===== src/rtl/intack_pkg.sv =====
// rtl/intack_pkg.sv - shared types and constants for the interrupt acknowledge sequencer
package intack_pkg;

    typedef enum logic [2:0] {
        IDLE    = 3'd0,
        ACK_LOW = 3'd1,
        ACK_GAP = 3'd2,
        DONE    = 3'd3,
        HOLDOFF = 3'd4
    } intack_state_e;

    localparam logic [7:0] CALL_OPCODE = 8'hCD;
    localparam int PULSES_8086 = 2;
    localparam int PULSES_8080 = 3;

    function automatic logic [1:0] last_pulse_index(input logic is_8086);
        return is_8086 ? 2'(PULSES_8086 - 1) : 2'(PULSES_8080 - 1);
    endfunction

endpackage


===== src/rtl/intack_pulse_timer.sv =====
// rtl/intack_pulse_timer.sv - loadable down-counter timing the INTA# low and gap phases
module intack_pulse_timer #(
    parameter int WIDTH = 2
) (
    input  logic             clock,
    input  logic             reset_n,
    input  logic             load,
    input  logic [WIDTH-1:0] load_value,
    output logic             terminal_count
);

    logic [WIDTH-1:0] count;

    // Saturates at zero so a phase that outlives its load never wraps.
    always_ff @(posedge clock) begin
        if (!reset_n) begin
            count <= '0;
        end else if (load) begin
            count <= load_value;
        end else if (count != '0) begin
            count <= count - WIDTH'(1);
        end
    end

    assign terminal_count = (count == '0);

endmodule


===== src/rtl/cpu_interrupt_acknowledge_sequencer.sv =====
// rtl/cpu_interrupt_acknowledge_sequencer.sv - CPU-side 8259A INTA# pulse train initiator
module cpu_interrupt_acknowledge_sequencer
    import intack_pkg::*;
#(
    parameter int INTA_LOW_CYCLES = 2,
    parameter int INTA_GAP_CYCLES = 2
) (
    input  logic        clock,
    input  logic        reset_n,
    input  logic        interrupt_to_cpu,
    input  logic        interrupt_enable,
    input  logic        mode_8086,
    input  logic [7:0]  data_bus_in,
    output logic        interrupt_acknowledge_n,
    output logic        busy,
    output logic        vector_valid,
    output logic [7:0]  vector_8086,
    output logic [15:0] call_address,
    output logic        opcode_error
);

    localparam int MAX_CYCLES = (INTA_LOW_CYCLES > INTA_GAP_CYCLES) ? INTA_LOW_CYCLES : INTA_GAP_CYCLES;
    localparam int CW = $clog2(MAX_CYCLES + 1);
    localparam logic [CW-1:0] LOW_LOAD = CW'(INTA_LOW_CYCLES - 1);
    localparam logic [CW-1:0] GAP_LOAD = CW'(INTA_GAP_CYCLES - 1);

    intack_state_e state, state_next;
    logic          mode_q;
    logic [1:0]    pulse_index;
    logic [7:0]    byte0, byte1;
    logic          phase_done;
    logic          last_pulse;

    assign last_pulse = (pulse_index == last_pulse_index(mode_q));

    intack_pulse_timer #(.WIDTH(CW)) u_timer (
        .clock          (clock),
        .reset_n        (reset_n),
        .load           (state_next != state),
        .load_value     ((state_next == ACK_GAP) ? GAP_LOAD : LOW_LOAD),
        .terminal_count (phase_done)
    );

    always_ff @(posedge clock) begin
        if (!reset_n) begin
            state <= IDLE;
        end else begin
            state <= state_next;
        end
    end

    always_comb begin
        state_next = state;
        case (state)
            IDLE:    if (interrupt_to_cpu && interrupt_enable) state_next = ACK_LOW;
            ACK_LOW: if (phase_done) state_next = last_pulse ? DONE : ACK_GAP;
            ACK_GAP: if (phase_done) state_next = ACK_LOW;
            DONE:    state_next = HOLDOFF;
            HOLDOFF: state_next = IDLE;
            default: state_next = IDLE;
        endcase
    end

    always_comb begin
        busy         = (state == ACK_LOW) || (state == ACK_GAP) || (state == DONE);
        vector_valid = (state == DONE);
    end

    // INTA# is registered from the next state so the pin never glitches off inputs.
    always_ff @(posedge clock) begin
        if (!reset_n) begin
            interrupt_acknowledge_n <= 1'b1;
            mode_q                  <= 1'b0;
            pulse_index             <= 2'd0;
            byte0                   <= 8'd0;
            byte1                   <= 8'd0;
            vector_8086             <= 8'd0;
            call_address            <= 16'd0;
            opcode_error            <= 1'b0;
        end else begin
            interrupt_acknowledge_n <= (state_next != ACK_LOW);
            if (state == IDLE && state_next == ACK_LOW) begin
                mode_q      <= mode_8086;
                pulse_index <= 2'd0;
            end
            if (state == ACK_GAP && state_next == ACK_LOW) begin
                pulse_index <= pulse_index + 2'd1;
            end
            if (state == ACK_LOW && phase_done) begin
                case (pulse_index)
                    2'd0:    byte0 <= data_bus_in;
                    2'd1:    byte1 <= data_bus_in;
                    default: ;
                endcase
            end
            // The final byte is taken straight off the bus on the edge entering DONE.
            if (state == ACK_LOW && state_next == DONE) begin
                if (mode_q) begin
                    vector_8086 <= data_bus_in;
                end else begin
                    call_address <= {data_bus_in, byte1};
                    opcode_error <= (byte0 != CALL_OPCODE);
                end
            end
        end
    end

endmodule


===== config.mk =====
export PLATFORM = ihp-sg13g2
export DESIGN_NAME = cpu_interrupt_acknowledge_sequencer
export DESIGN_NICKNAME = d
export VERILOG_FILES = /design/src/rtl/intack_pkg.sv /design/src/rtl/intack_pulse_timer.sv /design/src/rtl/cpu_interrupt_acknowledge_sequencer.sv
export SDC_FILE = /design/constraint.sdc
export NUM_CORES = 1
export LEC_CHECK = 0
export BUFFER_PORTS_ARGS = -buffer_cell sg13g2_buf_2
export CORE_MARGIN = 25
export CORE_UTILIZATION = 55
export CTS_BUF_LIST = sg13g2_buf_2 sg13g2_buf_4 sg13g2_buf_8
export CTS_CLUSTER_SIZE = 8
export DETAILED_ROUTE_END_ITERATION = 8
export PLACE_DENSITY_LB_ADDON = 0.12
export SLEW_MARGIN = 20
export SYNTH_ARGS = -nofsm -noshare
export SYNTH_HDL_FRONTEND = slang
export SYNTH_SLANG_ARGS = --single-unit

===== constraint.sdc =====
create_clock -name clock -period 2.99 [get_ports clock]
set_clock_uncertainty 0.15 [all_clocks]
set_input_delay 0.299 -clock clock [delete_from_list [all_inputs] [get_ports clock]]
set_output_delay 0.299 -clock clock [all_outputs]
set_load 0.01 [all_outputs]

==> results of run 1 <==
logic make-up after synthesis:
kind of cell,Yosys count,share of synthesized area
and+or+nand+nor,94,0.203
other,1,0.00168
buffers and inverters,22,0.0568
AOI/OAI and AO/OA,59,0.125
muxes,11,0.0463
DFF,50,0.568
flip-flops by register name, indices dropped and copies added (netlist names):
register and count:
call_address 16, byte0 8, byte1 8, vector_8086 8, state 3, pulse_index 2
u_timer.count 2, interrupt_acknowledge_n 1, mode_q 1, opcode_error 1
final cells by class:
| class | instances | share of cell area |
|---|---|---|
| repair buffers | 61 | 0.101 |
| clock buffers | 9 | 0.0255 |
| inverters | 4 | 0.00425 |
| clock inverters | 6 | 0.00637 |
| flip-flops and latches | 50 | 0.478 |
| tie cells | 50 | 0.0708 |
| multi-input cells | 164 | 0.315 |
path summary, 6_finish.rpt:
path | cells after the start | end | start | slack [ns]
worst max-delay path | 6 | call_address[11] | state[0] | 1.43
worst min-delay path | 2 | mode_q | reset_n | 0.10
worst max register to register | 6 | call_address[11] | state[0] | 1.43
worst min register to register | 2 | opcode_error | opcode_error | 0.15
per-stage QoR:
| step | setup slack, ns | total power [uW] | hold WS, ns | area (um2) |
|---|---|---|---|---|
| 2_1_floorplan | 1.81 | 977 | 0.128 | 4670 |
| 3_3_place_gp | 1.50 | 992 | 0.140 | 4960 |
| 3_5_place_dp | 1.50 | 992 | 0.148 | 4960 |
| 4_1_cts | 1.46 | 1250 | 0.0936 | 5130 |
| 5_1_grt | 1.33 | 1290 | 0.0822 | 5130 |
| 6_report | 1.43 | 1240 | 0.103 | 5130 |
power by group:
group	internal (uW)	switching [uW]	total [uW]
clock network	117	146	263
logic	22.9	40.0	63.0
registers	913	4.93	918
worst reg2reg max path, delay by kind of cell (launching register included):
family,cells,stage delay [ns]
DFF,1,0.24
buffers and inverters,2,0.33
and+or+nand+nor,2,0.48
AOI/OAI and AO/OA,2,0.24
Yosys cell counts:
master and n:
nand4_1 1, nor4_2 2, a21o_1 1, nand3_1 17
nor3_2 1, or3_1 3, nor4_1 3, and2_1 9
nand2b_1 22, o21ai_1 20, buf_4 3, inv_1 4
or2_1 1, mux2_1 11, buf_1 8, nand3b_1 2
dfrbpq_1 50, tiehi 1, a21oi_1 38, nor2_1 7
nor3_1 5, buf_2 3, buf_8 4, or4_1 1
nand2_1 19, and4_1 1
metal layers:
layer	vias to the layer above	wire length, um
Metal1	1019	-
Metal2	797	4050
Metal3	16	3430
Metal4	0	42
Metal5	-	0
==> results by group, run 1 <==
Status
  – Status: finished clean

Run
  – Max_cap viols: 0

Setup path
  – Most common cell on crit path: buf_1
  – Crit-path cells: nand2b_1 > or3_1 > buf_1 > buf_1 > o21ai_1 > a21oi_1
  – Max FO, Critical Path: 8
  – Critical Path RT: 2.95 ns
  – CP delay by family, top: simple AND/OR/NAND/NOR gates
  – Worst setup SP type: flip-flop
  – Critical Path AT: 1.52 ns
  – Crit. End Element: flip-flop
  – CP bufs+invs: 2
  – Critical path's largest stage delay: 0.25 ns
  – Cell with the largest stage delay on the worst path: nand2b_1
  – Critical path type: reg2reg

Die
  – Core Box Area: 7640 um2
  – N_taps: 0
  – Core Rows: 23
  – DIE AREA: 19,200 um2
  – I/O pins: 41
  – Die width: 139 um
  – Initial core utilization: 0.565
  – Vert. Die Dim: 139 um

STA
  – Final Critical Period: 1.56 ns
  – Slew Limit Fails: 0
  – Max-fanout violation count: 0
  – Setup violators final: 0
  – Slew margin rel.: 0.813
  – Final Hold Fails: 0
  – Setup TNS Final: 0 ns
  – RSZ-0062 raised after global routing: false
  – Fmax achieved: 0.642 GHz
  – Final Cycle Share: 0.521
  – Slew @ Worst Pin: 0.469 ns

Clocking
  – Clk buf depth: 2
  – # hold bufs at CTS: 0
  – Clock sink count: 50
  – CTS tree: built
  – # resized after CTS: 0
  – Root Buffer: buf_4
  – CTS buffer count: 9
  – Number of post-CTS setup repair buffers: 0
  – Clock latency at the later pin of the worst-skew pair: 0.23 ns
  – H-tree Lvls: 3
  – Worst-path clk slew: 0.05 ns

Final layout
  – Area grow syn2layout: 18.8%
  – Nets@finish: 353
  – N_diodes: 0
  – Non-Filler Instances: 344
  – Area of the multi-input gates: 1610 um2
  – Most frequent cells in the layout: 50 x dfrbpq_1, 50 x tiehi, 40 x buf_2
  – Share of cells above drive strength 1: 0.151
  – Fill cell count: 419
  – Post-layout util: 0.671
  – Sequential Area: 2450 um2

Route
  – Drt first pass iters: 4
  – DR DRC count: 0
  – Vias per std cell: 5.33
  – Detailed Route Iter0 Violations: 88
  – Final wirelength: 7520 um
  – Post-DR wirelength/cell: 21.8 um
  – Remaining antenna violation count after routing: 0
  – Vias: 1,832

Yosys
  – Synth cell types: 26
  – Sequential share of the synthesized area: 0.568
  – Syn avg cell area: 18.2 um2
  – Cell area after synthesis: 4310 um2
  – Cells taking the most area after synthesis: dfrbpq_1 57%, a21oi_1 8.0%, mux2_1 4.6%
  – Synthesized flop and latch total: 50
  – Area leader, netlist: dfrbpq_1
  – Mapped Cells: 237
  – Synth Warn #: 1
  – Share of the synthesized area in the top cell type: 0.568

Power
  – Worst vdd ir: 1.43 mV
  – P per Cell Area: 243 nW/um2
  – Lkg Pwr: 0.170 uW

Global route
  – Global-route track usage on Metal3: 0.0900
  – Vias in the first global route: 1,970
  – Metal4 Use GR: 0
  – Most Used Layer, Global Route: Metal2
  – Metal2 Use GR: 0.141
  – First-pass GRT wire length: 12,200 um
  – GRT Overall Usage: 0.0563
  – Total grt overflow: 0
  – Initial antenna violation count: 0
  – Largest net degree at the start of global routing: 9

Placed design
  – PortBufs: 40
  – HPWL after DPL: 5950 um
  – Gpl congestion: 0.512
  – Inst Count DP: 329

Min path
  – Hold Crit Class: in2reg
Note: power is estimated with default switching activity, not from simulation.
==> inputs of run 2 (changes only) <==
Settings changed: CORE_UTILIZATION 55 to 52.
Clock period 2.99 ns to 1.4 ns, I/O delays scaled along.
==> results by group, run 2 (same netlist as run 1, synthesis figures left out) <==
Status
  – Status: finished clean

Final layout
  – Area grow syn2layout: 23.8%
  – Share of cells above drive strength 1: 0.168 (+0.0169)
  – Sequential Area: 2450 um2 (unchanged)
  – Area of the multi-input gates: 1620 um2 (+0.34%)
  – Fill cell count: 380 (-9.3%)
  – Post-layout util: 0.681 (+0.00944)
  – Nets@finish: 366 (+3.7%)
  – Max FFs per register: 16 (unchanged)
  – N_diodes: 0 (unchanged)
  – Largest reg by FF count: call_address
  – Most frequent cells in the layout: 50 x dfrbpq_1, 50 x tiehi, 45 x buf_2

Die
  – DIE AREA: 19,900 um2 (+3.7%)
  – I/O pins: 41 (unchanged)
  – Vert. Die Dim: 141 um (+1.8%)
  – Core Rows: 23 (unchanged)
  – Core Box Area: 7850 um2 (+2.7%)
  – N_taps: 0 (unchanged)
  – Die width: 141 um (+1.8%)
  – Initial core utilization: 0.550 (-0.0150)

Setup path
  – Crit. End Element: flip-flop
  – Critical Path AT: 1.22 ns (-0.30 ns)
  – CP bufs+invs: 1 (-1)
  – Critical path type: reg2reg
  – Critical path launch point: pulse_index[1]
  – CP delay by family, top: simple AND/OR/NAND/NOR gates
  – Cell with the largest stage delay on the worst path: nor2_1
  – Critical path's largest stage delay: 0.27 ns (+0.02 ns)
  – Max FO, Critical Path: 7 (-1)
  – Crit-path cells: nand2b_1 > nor2_1 > buf_1 > nand3_1 > a21oi_1
  – Worst setup SP type: flip-flop
  – Worst R2R Start: pulse_index[1]
  – Critical Path RT: 1.35 ns (-1.60 ns)

STA
  – Slew Limit Fails: 0 (unchanged)
  – Slew margin rel.: 0.876 (+0.0627)
  – Final Cycle Share: 0.908 (+0.387)
  – Fmax achieved: 0.787 GHz (+23%)
  – Final Critical Period: 1.27 ns (-0.287 ns)
  – Setup violators final: 0 (unchanged)
  – Final Hold Fails: 0 (unchanged)
  – Setup TNS Final: 0 ns (unchanged)
  – RSZ-0062 raised after global routing: false
  – Slew @ Worst Pin: 0.311 ns (-0.157 ns)
  – Max-fanout violation count: 0 (unchanged)

Placed design
  – Gpl congestion: 0.489 (-4.6%)
  – PortBufs: 40 (unchanged)
  – HPWL after DPL: 6170 um (+3.6%)

Clocking
  – Number of post-CTS setup repair buffers: 0 (unchanged)
  – H-tree Lvls: 3 (unchanged)
  – Clk buf depth: 2 (unchanged)
  – Clock latency at the later pin of the worst-skew pair: 0.23 ns (about the same)
  – Worst-path clk slew: 0.05 ns (about the same)
  – CTS buffer count: 9 (unchanged)
  – CTS tree: built
  – Root Buffer: buf_4
  – Clock sink count: 50 (unchanged)

Power
  – Lkg Pwr: 0.183 uW (+7.4%)
  – P per Cell Area: 501 nW/um2 (+110%)
  – P_sw: 408 uW (+110%)
  – Seq pwr share: 0.733 (-0.005)
  – Internal power: 2260 uW (+120%)
  – Combinational Power Share: 0.059 (+0.008)
  – Worst vdd ir: 6.50 mV (+350%)
  – Switching part of the total: 0.153 (-0.000787)
  – Clock power frac: 0.208 (-0.003)

Min path
  – Hold Crit Class: in2reg
  – Hold wc startpoint: mode_8086

Route
  – Vias: 1,907 (+4.1%)
  – Detailed Route Iter0 Violations: 139 (+58%)
  – Drt first pass iters: 4 (unchanged)
  – Vias per std cell: 5.34 (+0.30%)
  – DR DRC count: 0 (unchanged)
  – Post-DR wirelength/cell: 21.8 um (-0.21%)
  – Remaining antenna violation count after routing: 0 (unchanged)
  – Final wirelength: 7780 um (+3.6%)

Global route
  – First-pass GRT wire length: 12,400 um (+1.7%)
  – Total grt overflow: 0 (unchanged)
  – Initial antenna violation count: 0 (unchanged)
  – Vias in the first global route: 1,978 (+0.41%)
  – GRT Overall Usage: 0.0567 (+0.000368)
  – Largest net degree at the start of global routing: 9 (unchanged)

Run
  – Max_cap viols: 0 (unchanged)
run 2: cell count changes in the layout (fill, tap and decap cells not counted), sizes merged:
cell,change
buf,+4
dlygate4sd3,+9
run 2: routing by layer:
layer   part of all wire  global-route usage  vias to the layer above  wire, um
Metal5           0.00013                   0                        -         1
Metal4             0.011                   0                        2        87
Metal3              0.46              0.0911                       16      3550
Metal2              0.53               0.141                      840      4150
Metal1                 -                   -                     1049         -
run 2: power by group through the flow:
| stage | sequential [uW] | clock, uW | combinational, uW |
|---|---|---|---|
| floorplan | 1980 | 0 | 102 |
| global placement | 1990 | 0 | 136 |
| detailed placement | 1990 | 0 | 138 |
| CTS | 1960 | 578 | 154 |
| global route | 1960 | 635 | 175 |
| finish | 1960 | 557 | 157 |
run 2: final cells by class:
| cell class | instances | share of cell area |
|---|---|---|
| tie | 50 | 0.0680 |
| clock buffer | 9 | 0.0245 |
| clock inverter | 6 | 0.00612 |
| timing repair buffer | 74 | 0.136 |
| multi-input combinational | 164 | 0.303 |
| sequential | 50 | 0.459 |
| inverter | 4 | 0.00408 |
run 2: final timing paths:
| path | endpoint | slack (ns) | cells past startpoint |
|---|---|---|---|
| min reg2reg | opcode_error | 0.16 | 2 |
| min | mode_q | 0.03 | 3 |
| max | call_address[13] | 0.13 | 5 |
| max reg2reg | call_address[13] | 0.13 | 5 |
run 2: tightest hold or removal path, cell delays in order:
cell and delay, ns:
buf_2 0.06, mux2_1 0.11, and2_1 0.07
run 2: what timing repair did:
action | CTS | global route
endpoints found under the hold margin | 26 | 0
setup endpoints to repair | 0 | 16
hold buffers | 9 | 0
gates resized for setup | 0 | 1
run 2: stage by stage:
stage               std cells  setup WS [ns]  instance area (um2)  total power (uW)  hold slack [ns]
finish                    357          0.129                 5340              2670           0.0288
global placement          333          0.124                 5020              2120            0.141
detailed placement        333         0.0823                 5020              2120            0.146
CTS                       357         0.0665                 5330              2690           0.0188
floorplan                 286          0.219                 4670              2090           0.0929
global route              357         0.0404                 5340              2770          0.00248
==> inputs of run 3 (changes only) <==
Settings changed: CORE_UTILIZATION 52 to 45.
==> results by group, run 3 (same netlist as run 1, synthesis figures left out) <==
Status
  – Status: finished clean

Clocking
  – Worst-path clk slew: 0.05 ns (about the same)
  – # resized after CTS: 0 (unchanged)
  – CTS tree: built
  – Clock sink count: 50 (unchanged)
  – H-tree Lvls: 3 (unchanged)
  – Clk buf depth: 2 (unchanged)
  – Clock latency at the later pin of the worst-skew pair: 0.24 ns (about the same)
  – Root Buffer: buf_4
  – CTS buffer count: 9 (unchanged)

Final layout
  – N_diodes: 0 (unchanged)
  – Fill cell count: 494 (+30%)
  – Area grow syn2layout: 24.6%
  – Non-Filler Instances: 359 (+0.56%)
  – Sequential Area: 2450 um2 (unchanged)
  – Area of the multi-input gates: 1610 um2 (-0.34%)
  – Nets@finish: 368 (+0.55%)
  – Most frequent cells in the layout: 50 x dfrbpq_1, 50 x tiehi, 43 x buf_2
  – Largest reg by FF count: call_address
  – Max FFs per register: 16 (unchanged)
  – Share of cells above drive strength 1: 0.164 (-0.00372)

Die
  – Die width: 148 um (+4.8%)
  – Core Box Area: 9210 um2 (+17%)
  – I/O pins: 41 (unchanged)
  – DIE AREA: 21,900 um2 (+9.9%)
  – Core Rows: 25 (+8.7%)
  – Vert. Die Dim: 148 um (+4.8%)
  – Initial core utilization: 0.469 (-0.0814)
  – N_taps: 0 (unchanged)

STA
  – Slew @ Worst Pin: 0.298 ns (-0.0133 ns)
  – Slew margin rel.: 0.881 (+0.00530)
  – Setup TNS Final: 0 ns (unchanged)
  – Final Cycle Share: 0.944 (+0.0366)
  – Max-fanout violation count: 0 (unchanged)
  – Final Hold Fails: 0 (unchanged)
  – Setup violators final: 0 (unchanged)
  – Fmax achieved: 0.757 GHz (-3.9%)
  – Slew Limit Fails: 0 (unchanged)
  – Final Critical Period: 1.32 ns (+0.0513 ns)
  – RSZ-0062 raised after global routing: false

Setup path
  – Critical Path AT: 1.29 ns (+0.07 ns)
  – Worst R2R Setup Slack: 0.08 ns (-0.05 ns)
  – Crit. End Element: flip-flop
  – Max FO, Critical Path: 8 (+1)
  – Reg2Reg Capture Point: byte1[1]
  – Critical path type: reg2reg
  – Worst R2R Start: state[0]
  – Critical Path RT: 1.37 ns (+0.02 ns)
  – Worst setup SP type: flip-flop
  – Reg2Reg Depth: 4 (-1)

Placed design
  – Inst Count DP: 333 (unchanged)
  – HPWL after DPL: 6150 um (-0.26%)
  – Gpl congestion: 0.497 (+1.7%)
  – PortBufs: 40 (unchanged)

Route
  – Vias: 1,922 (+0.79%)
  – Vias per std cell: 5.35 (+0.23%)
  – Detailed Route Iter0 Violations: 99 (-29%)
  – Final wirelength: 7910 um (+1.6%)
  – DR DRC count: 0 (unchanged)
  – Post-DR wirelength/cell: 22.0 um (+1.0%)
  – Remaining antenna violation count after routing: 0 (unchanged)
  – Drt first pass iters: 4 (unchanged)

Global route
  – First-pass GRT wire length: 12,600 um (+1.7%)
  – GRT Overall Usage: 0.0527 (-0.00404)
  – Total grt overflow: 0 (unchanged)
  – Vias in the first global route: 1,973 (-0.25%)
  – Initial antenna violation count: 0 (unchanged)
  – Largest net degree at the start of global routing: 9 (unchanged)

Power
  – Clock power frac: 0.213 (+0.005)
  – Combinational Power Share: 0.059 (about the same)
  – Internal power: 2270 uW (about the same)
  – P per Cell Area: 500 nW/um2 (about the same)
  – Worst vdd ir: 3.45 mV (-47%)
  – Switching part of the total: 0.158 (+0.00507)
  – P_sw: 424 uW (+4.0%)
  – Lkg Pwr: 0.264 uW (+44%)
  – Seq pwr share: 0.728 (-0.005)

Min path
  – Hold path endpoint: mode_q
  – Hold wc startpoint: interrupt_to_cpu
  – Hold Crit Class: in2reg
  – Hold path cells: 5 (+2)

Run
  – Max_cap viols: 0 (unchanged)
run 3: changes by cell type in the layout (fill, tap and decap cells not counted):
cell           change
buf_1              +1
buf_2              -2
buf_4              +1
buf_8              +1
dlygate4sd3_1      +1
nand2b_1           +1
nand2b_2           -1
run 3: per-stage QoR:
step           setup WS [ns]  hold slack (ns)  cell area (um2)  total power [uW]  utilization
2_1_floorplan          0.219           0.0929             4670              2090            -
3_3_place_gp          0.0926            0.141             5040              2120        0.548
3_5_place_dp          0.0633            0.142             5040              2130        0.548
4_1_cts               0.0366          0.00447             5350              2710        0.581
5_1_grt              0.00175            0.123             5380              2790        0.584
6_report              0.0782            0.129             5380              2690        0.584
run 3: layout make-up:
cell class                      instances  area share
Tie cell                               50      0.0675
Timing Repair Buffer                   76       0.143
Clock inverter                          6     0.00607
Inverter                                4     0.00405
Clock buffer                            9      0.0243
Multi-Input combinational cell        164       0.300
Sequential cell                        50       0.455
run 3: power by group through the flow:
stage / logic (uW) / registers [uW] / clock network, uW
2_1_floorplan: 102 / 1980 / 0
3_3_place_gp: 138 / 1990 / 0
3_5_place_dp: 140 / 1990 / 0
4_1_cts: 156 / 1960 / 599
5_1_grt: 178 / 1960 / 659
6_report: 159 / 1960 / 574
run 3: what timing repair did:
| action | 4_1_cts | 5_1_grt |
|---|---|---|
| endpoints found under the hold margin | 27 | 1 |
| setup endpoints to repair | 0 | 7 |
| hold buffers | 9 | 1 |
| setup buffers | 0 | 1 |
run 3: worst max path at each step:
stage             start              to  slack (ns)
2_1_floorplan  state[2]  vector_8086[7]        0.22
3_3_place_gp   state[0]  vector_8086[4]        0.09
3_5_place_dp   state[0]  vector_8086[5]        0.06
4_1_cts        state[0]  vector_8086[5]        0.04
5_1_grt        state[0]        byte1[2]       0.002
6_report       state[0]        byte1[1]        0.08
run 3: per-layer routing:
layer   up-vias  share of wire  wire length [um]  global-route usage
Metal1     1049              -                 -                   -
Metal2      846           0.51              4070               0.126
Metal3       27           0.46              3670              0.0880
Metal4        0          0.021               169             0.00127
Metal5        -              0                 0                   0
run 3: critical path, stage by stage (launching register included):
cell      delay (ns)
dfrbpq_1        0.23
nand2b_1        0.19
or4_1           0.37
mux2_1          0.18
and2_1          0.08
